===== config.mk =====
export PLATFORM = ihp-sg13g2
export DESIGN_NAME = sd_block_arbiter
export DESIGN_NICKNAME = d
export VERILOG_FILES = /design/src/rtl/sd_block_arbiter.sv
export SDC_FILE = /design/constraint.sdc
export NUM_CORES = 1
export LEC_CHECK = 0
export ABC_AREA = 1
export ABC_CLOCK_PERIOD_IN_PS = 3200
export BUFFER_PORTS_ARGS = -buffer_cell sg13g2_buf_4
export CORE_UTILIZATION = 56
export DETAILED_ROUTE_END_ITERATION = 12
export GPL_ROUTABILITY_DRIVEN = 0
export PLACE_DENSITY_LB_ADDON = 0.25
export SLEW_MARGIN = 15
export SYNTH_ARGS = -nofsm -noshare
export SYNTH_HDL_FRONTEND = slang
export SYNTH_SLANG_ARGS = --single-unit
export TNS_END_PERCENT = 20

===== constraint.sdc =====
create_clock -name MasterCLK -period 3.2 [get_ports MasterCLK]
set_input_delay 0 -clock MasterCLK [delete_from_list [all_inputs] [get_ports MasterCLK]]
set_output_delay 0 -clock MasterCLK [all_outputs]
set_load 0.01 [all_outputs]

===== src/rtl/sd_block_arbiter.sv =====
// Shares one SD-card block reader between the audio and video fetch paths, one sector per grant.
// Optional grant/error statistics outputs are enabled by defining SD_ARB_STATS_EN.
module sd_block_arbiter #(
    parameter int unsigned SECTOR_W       = 32,
    parameter int unsigned BLOCK_BYTES    = 512,
    parameter int unsigned TIMEOUT_CYCLES = 2000000
) (
    input  logic                MasterCLK,
    input  logic                Reset,
    input  logic                AudReq,
    input  logic                AudUrgent,
    input  logic [SECTOR_W-1:0] AudSector,
    output logic                AudGrant,
    output logic                AudValid,
    output logic                AudDone,
    output logic                AudErr,
    input  logic                VidReq,
    input  logic [SECTOR_W-1:0] VidSector,
    output logic                VidGrant,
    output logic                VidValid,
    output logic                VidDone,
    output logic                VidErr,
    output logic [7:0]          RdData,
    output logic                SdStart,
    output logic [SECTOR_W-1:0] SdSector,
    input  logic                SdBusy,
    input  logic                SdDataValid,
    input  logic [7:0]          SdData,
    input  logic                SdDone,
    input  logic                SdError
`ifdef SD_ARB_STATS_EN
    ,
    output logic [15:0]         AudGrantCount,
    output logic [15:0]         VidGrantCount,
    output logic [7:0]          ErrCount
`endif
);

    localparam int unsigned CntW = $clog2(BLOCK_BYTES) + 1;
    localparam int unsigned TmoW = $clog2(TIMEOUT_CYCLES);

    typedef enum logic [2:0] {StIdle, StIssue, StWaitBusy, StStream, StFinish} state_e;

    state_e              state_q, state_d;
    logic                owner_q;        // 0: audio, 1: video
    logic                rr_q;           // side preferred when both request
    logic [SECTOR_W-1:0] sd_sector_q;
    logic [CntW-1:0]     byte_cnt_q, byte_cnt_d;
    logic [TmoW-1:0]     tmo_cnt_q;
    logic                ovf_q, ovf_d;
    logic                fin_err_q, fin_err_d;
    logic [7:0]          rd_data_q;
    logic                aud_valid_q, vid_valid_q;

    logic win_vid, byte_take, in_block, tmo_hit, owner_req, busy_phase;

    always_ff @(posedge MasterCLK) begin
        if (!Reset) begin
            state_q <= StIdle;
        end else begin
            state_q <= state_d;
        end
    end

    always_comb begin
        win_vid    = (AudReq && AudUrgent) ? 1'b0 : ((AudReq && VidReq) ? rr_q : VidReq);
        busy_phase = (state_q == StWaitBusy) || (state_q == StStream);
        tmo_hit    = busy_phase && (tmo_cnt_q == TmoW'(TIMEOUT_CYCLES - 1));
        in_block   = byte_cnt_q < CntW'(BLOCK_BYTES);
        byte_take  = (state_q == StStream) && SdDataValid;
        owner_req  = owner_q ? VidReq : AudReq;
        byte_cnt_d = byte_cnt_q + CntW'(byte_take && in_block);
        ovf_d      = ovf_q || (byte_take && !in_block);
        fin_err_d  = SdError || tmo_hit || ovf_d || (byte_cnt_d != CntW'(BLOCK_BYTES));
    end

    always_comb begin
        state_d = state_q;
        case (state_q)
            StIdle:     if (AudReq || VidReq) state_d = StIssue;
            StIssue:    state_d = StWaitBusy;
            StWaitBusy: begin
                if (SdError || tmo_hit || SdDone) state_d = StFinish;
                else if (SdBusy)                  state_d = StStream;
            end
            StStream:   if (SdError || tmo_hit || SdDone) state_d = StFinish;
            StFinish:   state_d = StIdle;
            default:    state_d = StIdle;
        endcase
    end

    always_ff @(posedge MasterCLK) begin
        if (!Reset) begin
            owner_q     <= 1'b0;
            rr_q        <= 1'b0;
            sd_sector_q <= '0;
            byte_cnt_q  <= '0;
            tmo_cnt_q   <= '0;
            ovf_q       <= 1'b0;
            fin_err_q   <= 1'b0;
            rd_data_q   <= '0;
            aud_valid_q <= 1'b0;
            vid_valid_q <= 1'b0;
        end else begin
            aud_valid_q <= 1'b0;
            vid_valid_q <= 1'b0;
            if (state_q == StIdle && state_d == StIssue) begin
                owner_q     <= win_vid;
                rr_q        <= ~win_vid;
                sd_sector_q <= win_vid ? VidSector : AudSector;
            end
            if (state_q == StIssue || busy_phase) begin
                tmo_cnt_q <= tmo_cnt_q + 1'b1;
            end else begin
                tmo_cnt_q <= '0;
            end
            if (busy_phase) begin
                byte_cnt_q <= byte_cnt_d;
                ovf_q      <= ovf_d;
            end else begin
                byte_cnt_q <= '0;
                ovf_q      <= 1'b0;
            end
            if (busy_phase && state_d == StFinish) begin
                fin_err_q <= fin_err_d;
            end
            // Bytes are still consumed once the owner has dropped its request, just not strobed.
            if (byte_take && in_block) begin
                rd_data_q   <= SdData;
                aud_valid_q <= !owner_q && owner_req;
                vid_valid_q <= owner_q && owner_req;
            end
        end
    end

    always_comb begin
        AudGrant = 1'b0;
        VidGrant = 1'b0;
        AudDone  = 1'b0;
        AudErr   = 1'b0;
        VidDone  = 1'b0;
        VidErr   = 1'b0;
        SdStart  = (state_q == StIssue);
        if (state_q == StIssue || busy_phase) begin
            AudGrant = !owner_q;
            VidGrant = owner_q;
        end
        if (state_q == StFinish) begin
            AudDone = !owner_q && !fin_err_q;
            AudErr  = !owner_q && fin_err_q;
            VidDone = owner_q && !fin_err_q;
            VidErr  = owner_q && fin_err_q;
        end
        AudValid = aud_valid_q;
        VidValid = vid_valid_q;
        RdData   = rd_data_q;
        SdSector = sd_sector_q;
    end

`ifdef SD_ARB_STATS_EN
    logic [15:0] aud_gnt_cnt_q, vid_gnt_cnt_q;
    logic [7:0]  err_cnt_q;

    always_ff @(posedge MasterCLK) begin
        if (!Reset) begin
            aud_gnt_cnt_q <= '0;
            vid_gnt_cnt_q <= '0;
            err_cnt_q     <= '0;
        end else begin
            if (state_q == StIdle && state_d == StIssue) begin
                if (!win_vid && aud_gnt_cnt_q != 16'hFFFF) aud_gnt_cnt_q <= aud_gnt_cnt_q + 1'b1;
                if (win_vid && vid_gnt_cnt_q != 16'hFFFF)  vid_gnt_cnt_q <= vid_gnt_cnt_q + 1'b1;
            end
            if (state_q == StFinish && fin_err_q && err_cnt_q != 8'hFF) begin
                err_cnt_q <= err_cnt_q + 1'b1;
            end
        end
    end

    assign AudGrantCount = aud_gnt_cnt_q;
    assign VidGrantCount = vid_gnt_cnt_q;
    assign ErrCount      = err_cnt_q;
`endif

endmodule


==> results.cfg, run 1 <==
[clock_tree]
cts-root-buf = buf_4
cts_buffer_depth = 2
cts_tree = done
path_clk_slew_ns = 0.04
cts.sinks = 80
clk_latency_ns = 0.34
h-tree-depth = 4
postCtsSetupRepairBufs = 0
numCtsBuffers = 17

[detailed_routing]
drt_first_pass_iters = 5
num_vias = 4553
drc = 0
avgRoutedWirePerCell_um = 33.34
drtIter0Drc = 449
detail-route-antenna-nets = 0
wirelength_um = 23670
vias_per_cell = 6.413

[synthesis]
synth_area_um2 = 6731
yosysTopAreaCellShare_pct = 58.22
synth_area_per_cell_um2 = 16.83
synth.top_cells.by_area = dfrbpq_1 58%, nor2_1 8.6%, a221oi_1 6.9%
synth_cell_types = 21
synthCells = 400
yosysTopAreaCell = dfrbpq_1
ys_seq_area_share_pct = 58.22
ys_ff_latch = 80
ys.flop_type = dfrbpq_1
synthTopCellsByCount = 80 x dfrbpq_1, 80 x nor2_1, 45 x inv_1, 41 x nor2b_1, 32 x a221oi_1
yosysWarnings = 1

[setup_path]
worstPathCellList = nor2_1 > nand2_1 > a21oi_1 > inv_1 > nor2_1 > buf_1 > buf_1 > a221oi_1 > dlygate4sd3_1 > nor2_1
arrival_ns = 2.54
path_max_fanout = 8
slowest_stage = dlygate4sd3_1
ff2ff_path_depth = 10
worst_ep_required_time_ns = 3.40
worstPathBufferInverterCount = 4
worstSetupEndpointType = register
worst_setup_path_start_kind = register
cp_top_family = buffers and inverters
cpMostUsedCell = nor2_1
critPathKind = reg -> reg
crit_path_max_incr_delay_ns = 0.43
cp.depth = 10

[sta]
worst_pin_slew_ns = 0.3082
fin_worst_skew_ns = 0.005209
period_share_pct = 73.09
fmax_mhz = 427.6
setup_slack_ns = 0.8611
tns_ns = 0
setup_viol = 0
maxSlewHeadroom_pct = 87.71
period_minus_slack_ns = 2.339
drv_fanout = 1
final_max_slew_viol_count = 0
rsz0062_at_grt = no
finalHoldViolCount = 0

[min_path]
hold_depth = 5
hold_path.class = in -> reg

[die]
die_h_um = 144.6
start_util_pct = 58.37
core_area_um2 = 11530
die_x_um = 144.6
tap_cells = 0
row_count = 28
die-area_um2 = 20920
pin_count = 130

[place]
port_buffers = 129
post-place-ws_ns = 1.335
dp_hpwl_um = 12040

[grt]
grt_pass1_wl_um = 35630
gr-usage-all-layers_pct = 15.47
grt_pass1_vias = 4421
overflow = 0
grt_max_degree = 17
grt_antenna_before_repair = 0

[layout]
regArea_um2 = 3919
multiInputGateArea_um2 = 2429
antenna_cells = 0
utilization_pct = 94.54
fillCellCount = 195
drive_gt1_share_pct = 21.83
syn_to_final_growth_pct = 61.97
nets = 793

[run]
drv_cap = 0

[status]
status = complete, but fails checks
failed_checks = fanout limit

[power_and_ir_drop]
power_density_nw_per_um2 = 240.4
p_leak_nw = 174.0
vdd_drop_max_mv = 5.031
[final timing paths]
path                     start      endpoint  slack (ns)
setup / recovery    state_q[1]   SdSector[7]        0.86
hold / removal       AudUrgent          rr_q        0.22
setup reg to reg    state_q[1]   SdSector[7]        0.86
hold reg to reg   tmo_cnt_q[7]  tmo_cnt_q[7]        0.31
[cell families after synthesis]
logic type	share of synthesized area [%]
simple gates	23.83
flops	58.22
buf+inv	5.580
compound gates	10.54
xor+xnor	1.725
other cells	0.1078
[layout make-up]
type                            count  share of cell area, %
Clock buffer                       17                  3.595
Tie cell                           80                  5.325
Inverter                           45                  2.247
Timing Repair Buffer              232                  30.60
Multi-Input combinational cell    256                  22.28
Sequential cell                    80                  35.95
[stage by stage]
stage / total power [mW] / cell area [um2] / std cells / hold slack, ns
2_1_floorplan: 1.611 / 7305 / 479 / 0.1044
3_3_place_gp: 1.775 / 9221 / 614 / 0.1770
3_5_place_dp: 1.783 / 9221 / 614 / 0.1812
4_1_cts: 2.537 / 10900 / 710 / 0.1099
5_1_grt: 2.692 / 10900 / 710 / 0.2100
6_report: 2.620 / 10900 / 710 / 0.2195
[cells in the final DEF (no fill, tap or decap), drive strengths merged]
master / n
buf: 170
dfrbpq: 80
tiehi: 80
nor2: 80
dlygate4sd3: 79
inv: 45
nor2b: 42
nor3: 34
a221oi: 32
nand2: 18
a21oi: 14
o21ai: 13
xnor2: 5
nand4: 5
nand3: 4
xor2: 3
nor4: 3
nand2b: 3
[flip-flops by register name (all words and copies together), names as in the netlist]
register and count:
ovf_q 1, AudValid 1, rr_q 1, tmo_cnt_q 21, RdData 8, SdSector 32
VidValid 1, fin_err_q 1, owner_q 1, state_q 3, byte_cnt_q 10
[worst min-delay path: cells and delay by family]
kind / cells / cell delay (ns)
AND/OR/NAND/NOR: 3 / 0.31
buffers and inverters: 1 / 0.07
AO/OA/AOI/OAI: 1 / 0.10
[repair_timing]
action / CTS / global route
hold buffers: 79 / 0
gates resized for setup: 0 / 0
setup endpoints to repair: 0 / 0
endpoints found under the hold margin: 54 / 0
[report_power, final]
| part | internal [mW] | total [mW] | switching (mW) |
|---|---|---|---|
| registers | 1.43 | 1.47 | 0.0318 |
| logic | 0.279 | 0.501 | 0.222 |
| clock network | 0.377 | 0.653 | 0.276 |
[per-layer routing]
| metal | part of all wire, % | vias to the layer above | track usage (%) | routed length (um) |
|---|---|---|---|---|
| Metal2 | 48 | 2170 | 41.39 | 11480 |
| Metal3 | 40 | 422 | 21.28 | 9484 |
| Metal5 | 0.36 | - | 0 | 85 |
| Metal4 | 11 | 17 | 2.051 | 2621 |
| Metal1 | - | 1944 | - | - |
(Power assumes the default switching activity.)
==> run 2: changes to the inputs <==
--- a/config.mk
+++ b/config.mk
@@ -6,9 +6,9 @@
 export NUM_CORES = 1
 export LEC_CHECK = 0
 export ABC_AREA = 1
-export ABC_CLOCK_PERIOD_IN_PS = 3200
+export ABC_CLOCK_PERIOD_IN_PS = 1900
 export BUFFER_PORTS_ARGS = -buffer_cell sg13g2_buf_4
-export CORE_UTILIZATION = 56
+export CORE_UTILIZATION = 47
 export DETAILED_ROUTE_END_ITERATION = 12
 export GPL_ROUTABILITY_DRIVEN = 0
 export PLACE_DENSITY_LB_ADDON = 0.25
==> constraint.sdc (replaced) <==
create_clock -name MasterCLK -period 1.9 [get_ports MasterCLK]
set_input_delay 0 -clock MasterCLK [delete_from_list [all_inputs] [get_ports MasterCLK]]
set_output_delay 0 -clock MasterCLK [all_outputs]
set_load 0.01 [all_outputs]
==> run 2 against run 1 <==
Against the previous run: highest routed layer unchanged; critical endpoint is now tmo_cnt_q[19]; largest cell class unchanged; sequential share of layout area shrank 0.35 points; die area rose by 14%; the run still ends with fanout limit unresolved; cell count is 1.3% higher; global-route usage fell by 4.6 points; fmax rose by 29%; non-clock buffer count grew 9.
==> results.cfg, run 2 (synthesized netlist as in run 1, its figures left out) <==
[status]
status = complete, but fails checks
failed_checks = fanout limit

[power_and_ir_drop]
p_leak_nw = 293.2
power_density_nw_per_um2 = 393.9
p_total_mw = 4.337
vdd_drop_max_mv = 10.60

[grt]
overflow = 0
grt_antenna_before_repair = 0
grt_pass1_wl_um = 28760
grt_max_degree = 17
gr-usage-all-layers_pct = 10.86
grt_pass1_vias = 3990

[setup_path]
worstPathBufferInverterCount = 1
r2r_start = tmo_cnt_q[0]
cp_top_family = simple AND/OR/NAND/NOR gates
arrival_ns = 2.02
path_max_fanout = 4
cpMostUsedCell = nor3_2
crit_path_max_incr_delay_ns = 0.22
worstPathCellList = nand2_2 > nor3_2 > nand4_1 > nor3_2 > nand4_1 > nor3_2 > nand3_1 > nor3_2 > buf_1 > o21ai_1 > nor2b_1
slowest_stage = nand4_1
worst_ep_required_time_ns = 2.11
crit_path_start = tmo_cnt_q[0]
worstSetupEndpointType = register
worst_setup_path_start_kind = register
critPathKind = reg -> reg

[detailed_routing]
avgRoutedWirePerCell_um = 26.29
drc = 0
wirelength_um = 18900
drtIter0Drc = 376
detail-route-antenna-nets = 0
num_vias = 3984
vias_per_cell = 5.541
drt_first_pass_iters = 4

[sta]
fin_worst_skew_ns = 0.007225
period_minus_slack_ns = 1.809
hold_slack_ns = 0.01973
finalHoldViolCount = 0
fmax_mhz = 552.9
setup_slack_ns = 0.09127
final_max_slew_viol_count = 0
drv_fanout = 1
maxSlewHeadroom_pct = 92.13
period_share_pct = 95.20
tns_ns = 0
setup_viol = 0
worst_pin_slew_ns = 0.1973

[clock_tree]
clk_latency_ns = 0.33
numCtsBuffers = 17
cts_buffer_depth = 2
path_clk_slew_ns = 0.03
cts.sinks = 80
h-tree-depth = 4
cts-root-buf = buf_4
cts_tree = done

[layout]
mostFrequentLayoutCells = 131 x buf_4, 80 x dfrbpq_1, 80 x tiehi
antenna_cells = 0
syn_to_final_growth_pct = 63.56
final_common_cell = buf_4
largest_register_ffs = 32
nets = 802
drive_gt1_share_pct = 23.64
instances_no_fill = 719

[place]
dp_hpwl_um = 11980
dp.cells = 617
port_buffers = 129
post-place-ws_ns = 0.008117

[die]
die_x_um = 154.7
die_h_um = 154.7
pin_count = 130
core_area_um2 = 13950
tap_cells = 0
die-area_um2 = 23920
row_count = 31
start_util_pct = 48.26

[run]
drv_cap = 0

[min_path]
hp-start = SdError
hold_path.class = in -> reg
==> run 2: per-stage QoR <==
| stage | util (%) | cell area [um2] |
|---|---|---|
| 2_1_floorplan | - | 7305 |
| 3_3_place_gp | 66.26 | 9243 |
| 3_5_place_dp | 66.26 | 9243 |
| 4_1_cts | 78.20 | 10910 |
| 5_1_grt | 78.93 | 11010 |
| 6_report | 78.93 | 11010 |
==> run 2: where the power goes <==
| group | total, mW | internal, mW | switching (mW) |
|---|---|---|---|
| Clock | 1.07 | 0.634 | 0.435 |
| Sequential | 2.46 | 2.42 | 0.0451 |
| Combinational | 0.807 | 0.480 | 0.327 |
| Total | 4.34 | 3.53 | 0.807 |
==> run 2: final cells by class <==
cell class / count / area (um2)
flip-flops and latches: 80 / 3919
repair buffers: 241 / 3411
fillers: 518 / 2939
multi-input cells: 256 / 2462
tie cells: 80 / 580.6
clock buffers: 17 / 391.9
inverters: 45 / 244.9
==> run 2: repair_timing <==
action                                  4_1_cts  5_1_grt
setup buffers                                 0        7
resized for setup                             0       16
endpoints found under the hold margin        53        0
endpoints found under the setup margin        0       38
hold buffers                                 78        0
==> run 2: path summary, 6_finish.rpt <==
kind                   end  slack, ns  cells past startpoint
min             state_q[2]       0.02                      4
max reg2reg  tmo_cnt_q[19]       0.09                     11
max          tmo_cnt_q[19]       0.09                     11
min reg2reg   tmo_cnt_q[0]       0.29                      1
==> run 2: worst register-to-register path, stage delays in order, from the launching register on <==
cell and delay [ns]:
dfrbpq_1 0.21, nand2_2 0.08, nor3_2 0.13, nand4_1 0.22
nor3_2 0.19, nand4_1 0.20, nor3_2 0.15, nand3_1 0.13
nor3_2 0.16, buf_1 0.11, o21ai_1 0.07, nor2b_1 0.05
==> run 2: metal layers <==
| metal | GRT usage [%] | vias up | wire (um) |
|---|---|---|---|
| Metal1 | - | 1971 | - |
| Metal2 | 29.10 | 1839 | 10070 |
| Metal3 | 14.79 | 172 | 7532 |
| Metal4 | 1.452 | 2 | 1298 |
| Metal5 | 0 | - | 6 |
==> run 3: changes to the inputs <==
--- a/config.mk
+++ b/config.mk
@@ -11,6 +11,7 @@
 export CORE_UTILIZATION = 47
 export DETAILED_ROUTE_END_ITERATION = 12
 export GPL_ROUTABILITY_DRIVEN = 0
+export MAX_ROUTING_LAYER = Metal4
 export PLACE_DENSITY_LB_ADDON = 0.25
 export SLEW_MARGIN = 15
 export SYNTH_ARGS = -nofsm -noshare
==> run 3 against run 2 <==
Against the previous run: the run still ends with fanout limit unresolved; critical path type unchanged; clock-buffer cell count stayed put; non-clock buffer count stayed put; via count is 0.75% lower; first-iteration DRC count is 20% lower.
==> results.cfg, run 3 (synthesized netlist as in run 1, its figures left out) <==
[status]
status = complete, but fails checks
failed_checks = fanout limit

[clock_tree]
numCtsBuffers = 17
cts_tree = done
cts-root-buf = buf_4
cts.sinks = 80
path_clk_slew_ns = 0.03
h-tree-depth = 4
clk_latency_ns = 0.33
cts_buffer_depth = 2

[place]
dp.cells = 617
port_buffers = 129
dp_hpwl_um = 11980

[power_and_ir_drop]
power_density_nw_per_um2 = 393.4
p_total_mw = 4.331
vdd_drop_max_mv = 10.45
p_leak_nw = 293.2

[grt]
grt_pass1_vias = 4022
grt_max_degree = 17
grt_pass1_wl_um = 29000
grt_antenna_before_repair = 0
overflow = 0
gr-usage-all-layers_pct = 15.06

[detailed_routing]
avgRoutedWirePerCell_um = 26.24
wl_metal4_um = 1387
metal2Wirelength_um = 9961
num_vias = 3954
route.metal3.wl_um = 7517
vias_per_cell = 5.499
drc = 0
drt_first_pass_iters = 6
drtIter0Drc = 300
wirelength_um = 18870
detail-route-antenna-nets = 0

[sta]
final_max_slew_viol_count = 0
drv_fanout = 1
period_minus_slack_ns = 1.805
fmax_mhz = 554.2
finalHoldViolCount = 0
setup_viol = 0
tns_ns = 0
period_share_pct = 94.98
worst_pin_slew_ns = 0.1963
fin_worst_skew_ns = 0.005673
maxSlewHeadroom_pct = 92.17

[setup_path]
ff2ff_path_depth = 11
worst_setup_path_start_kind = register
r2r_end = tmo_cnt_q[19]
worstSetupEndpointType = register
path_max_fanout = 4
r2r_start = tmo_cnt_q[0]
arrival_ns = 2.01
worst_ep_required_time_ns = 2.11
reg2reg_slack_ns = 0.1
critPathKind = reg -> reg

[die]
die_x_um = 154.7
start_util_pct = 48.26
die-area_um2 = 23920
row_count = 31
pin_count = 130
tap_cells = 0
die_h_um = 154.7
core_area_um2 = 13950

[min_path]
hp-start = SdError
hold_depth = 4
min_to = state_q[2]
hold_path.class = in -> reg

[layout]
mostFrequentLayoutCells = 131 x buf_4, 80 x dfrbpq_1, 80 x tiehi
instances_no_fill = 719
syn_to_final_growth_pct = 63.56
utilization_pct = 78.93
final_common_cell = buf_4
nets = 802
drive_gt1_share_pct = 23.64
multiInputGateArea_um2 = 2462
antenna_cells = 0
fillCellCount = 518
largest_register_ffs = 32
regArea_um2 = 3919

[run]
drv_cap = 0
## run 3: cell counts in the layout (fill, tap and decap cells not counted)
Identical to the previous run, type by type.
## run 3: what timing repair did
| item | 4_1_cts | 5_1_grt |
|---|---|---|
| hold buffers | 78 | 0 |
| setup buffers | 0 | 7 |
| endpoints found under the hold margin | 53 | 0 |
| resized for setup | 0 | 16 |
| endpoints found under the setup margin | 0 | 38 |
## run 3: power breakdown
part | total (mW) | switching, mW | internal, mW
clock network | 1.07 | 0.432 | 0.634
logic | 0.804 | 0.324 | 0.480
registers | 2.46 | 0.0448 | 2.42
## run 3: metal layers
metal	vias up	part of all wire [%]	track usage [%]
Metal5	-	0	-
Metal4	0	7.4	1.452
Metal3	182	40	14.89
Metal2	1803	53	28.89
Metal1	1969	-	-
## run 3: critical path: stages, from the launching register on
cell and delay (ns):
dfrbpq_1 0.20, nand2_2 0.08, nor3_2 0.13, nand4_1 0.22
nor3_2 0.18, nand4_1 0.19, nor3_2 0.15, nand3_1 0.13
nor3_2 0.16, buf_1 0.11, o21ai_1 0.07, nor2b_1 0.05
## run 3: worst max path at each step
| stage | start | endpoint | slack, ns | cells past startpoint |
|---|---|---|---|---|
| 5_1_grt | tmo_cnt_q[0] | tmo_cnt_q[19] | -0.03 | 11 |
| 3_5_place_dp | state_q[2] | fin_err_q | 0.008 | 14 |
| 6_report | tmo_cnt_q[0] | tmo_cnt_q[19] | 0.1 | 11 |
| 2_1_floorplan | tmo_cnt_q[0] | tmo_cnt_q[20] | 0.27 | 11 |
| 4_1_cts | state_q[2] | fin_err_q | 0.002 | 14 |
| 3_3_place_gp | state_q[2] | fin_err_q | 0.19 | 14 |
## run 3: cell type report
cell class | count | area share (%)
inverters | 45 | 2.225
clock buffers | 17 | 3.560
multi-input cells | 256 | 22.36
repair buffers | 241 | 30.98
tie cells | 80 | 5.274
flip-flops and latches | 80 | 35.60
## run 3: through the flow
stage | setup slack, ns | cell area (um2) | hold slack (ns)
after CTS | 0.002149 | 10910 | 0.003018
final | 0.09545 | 11010 | 0.01190
after global placement | 0.1932 | 9243 | 0.1768
after floorplan | 0.2665 | 7305 | 0.1044
after detailed placement | 0.008117 | 9243 | 0.1847
after global routing | -0.02973 | 11010 | 0.02489
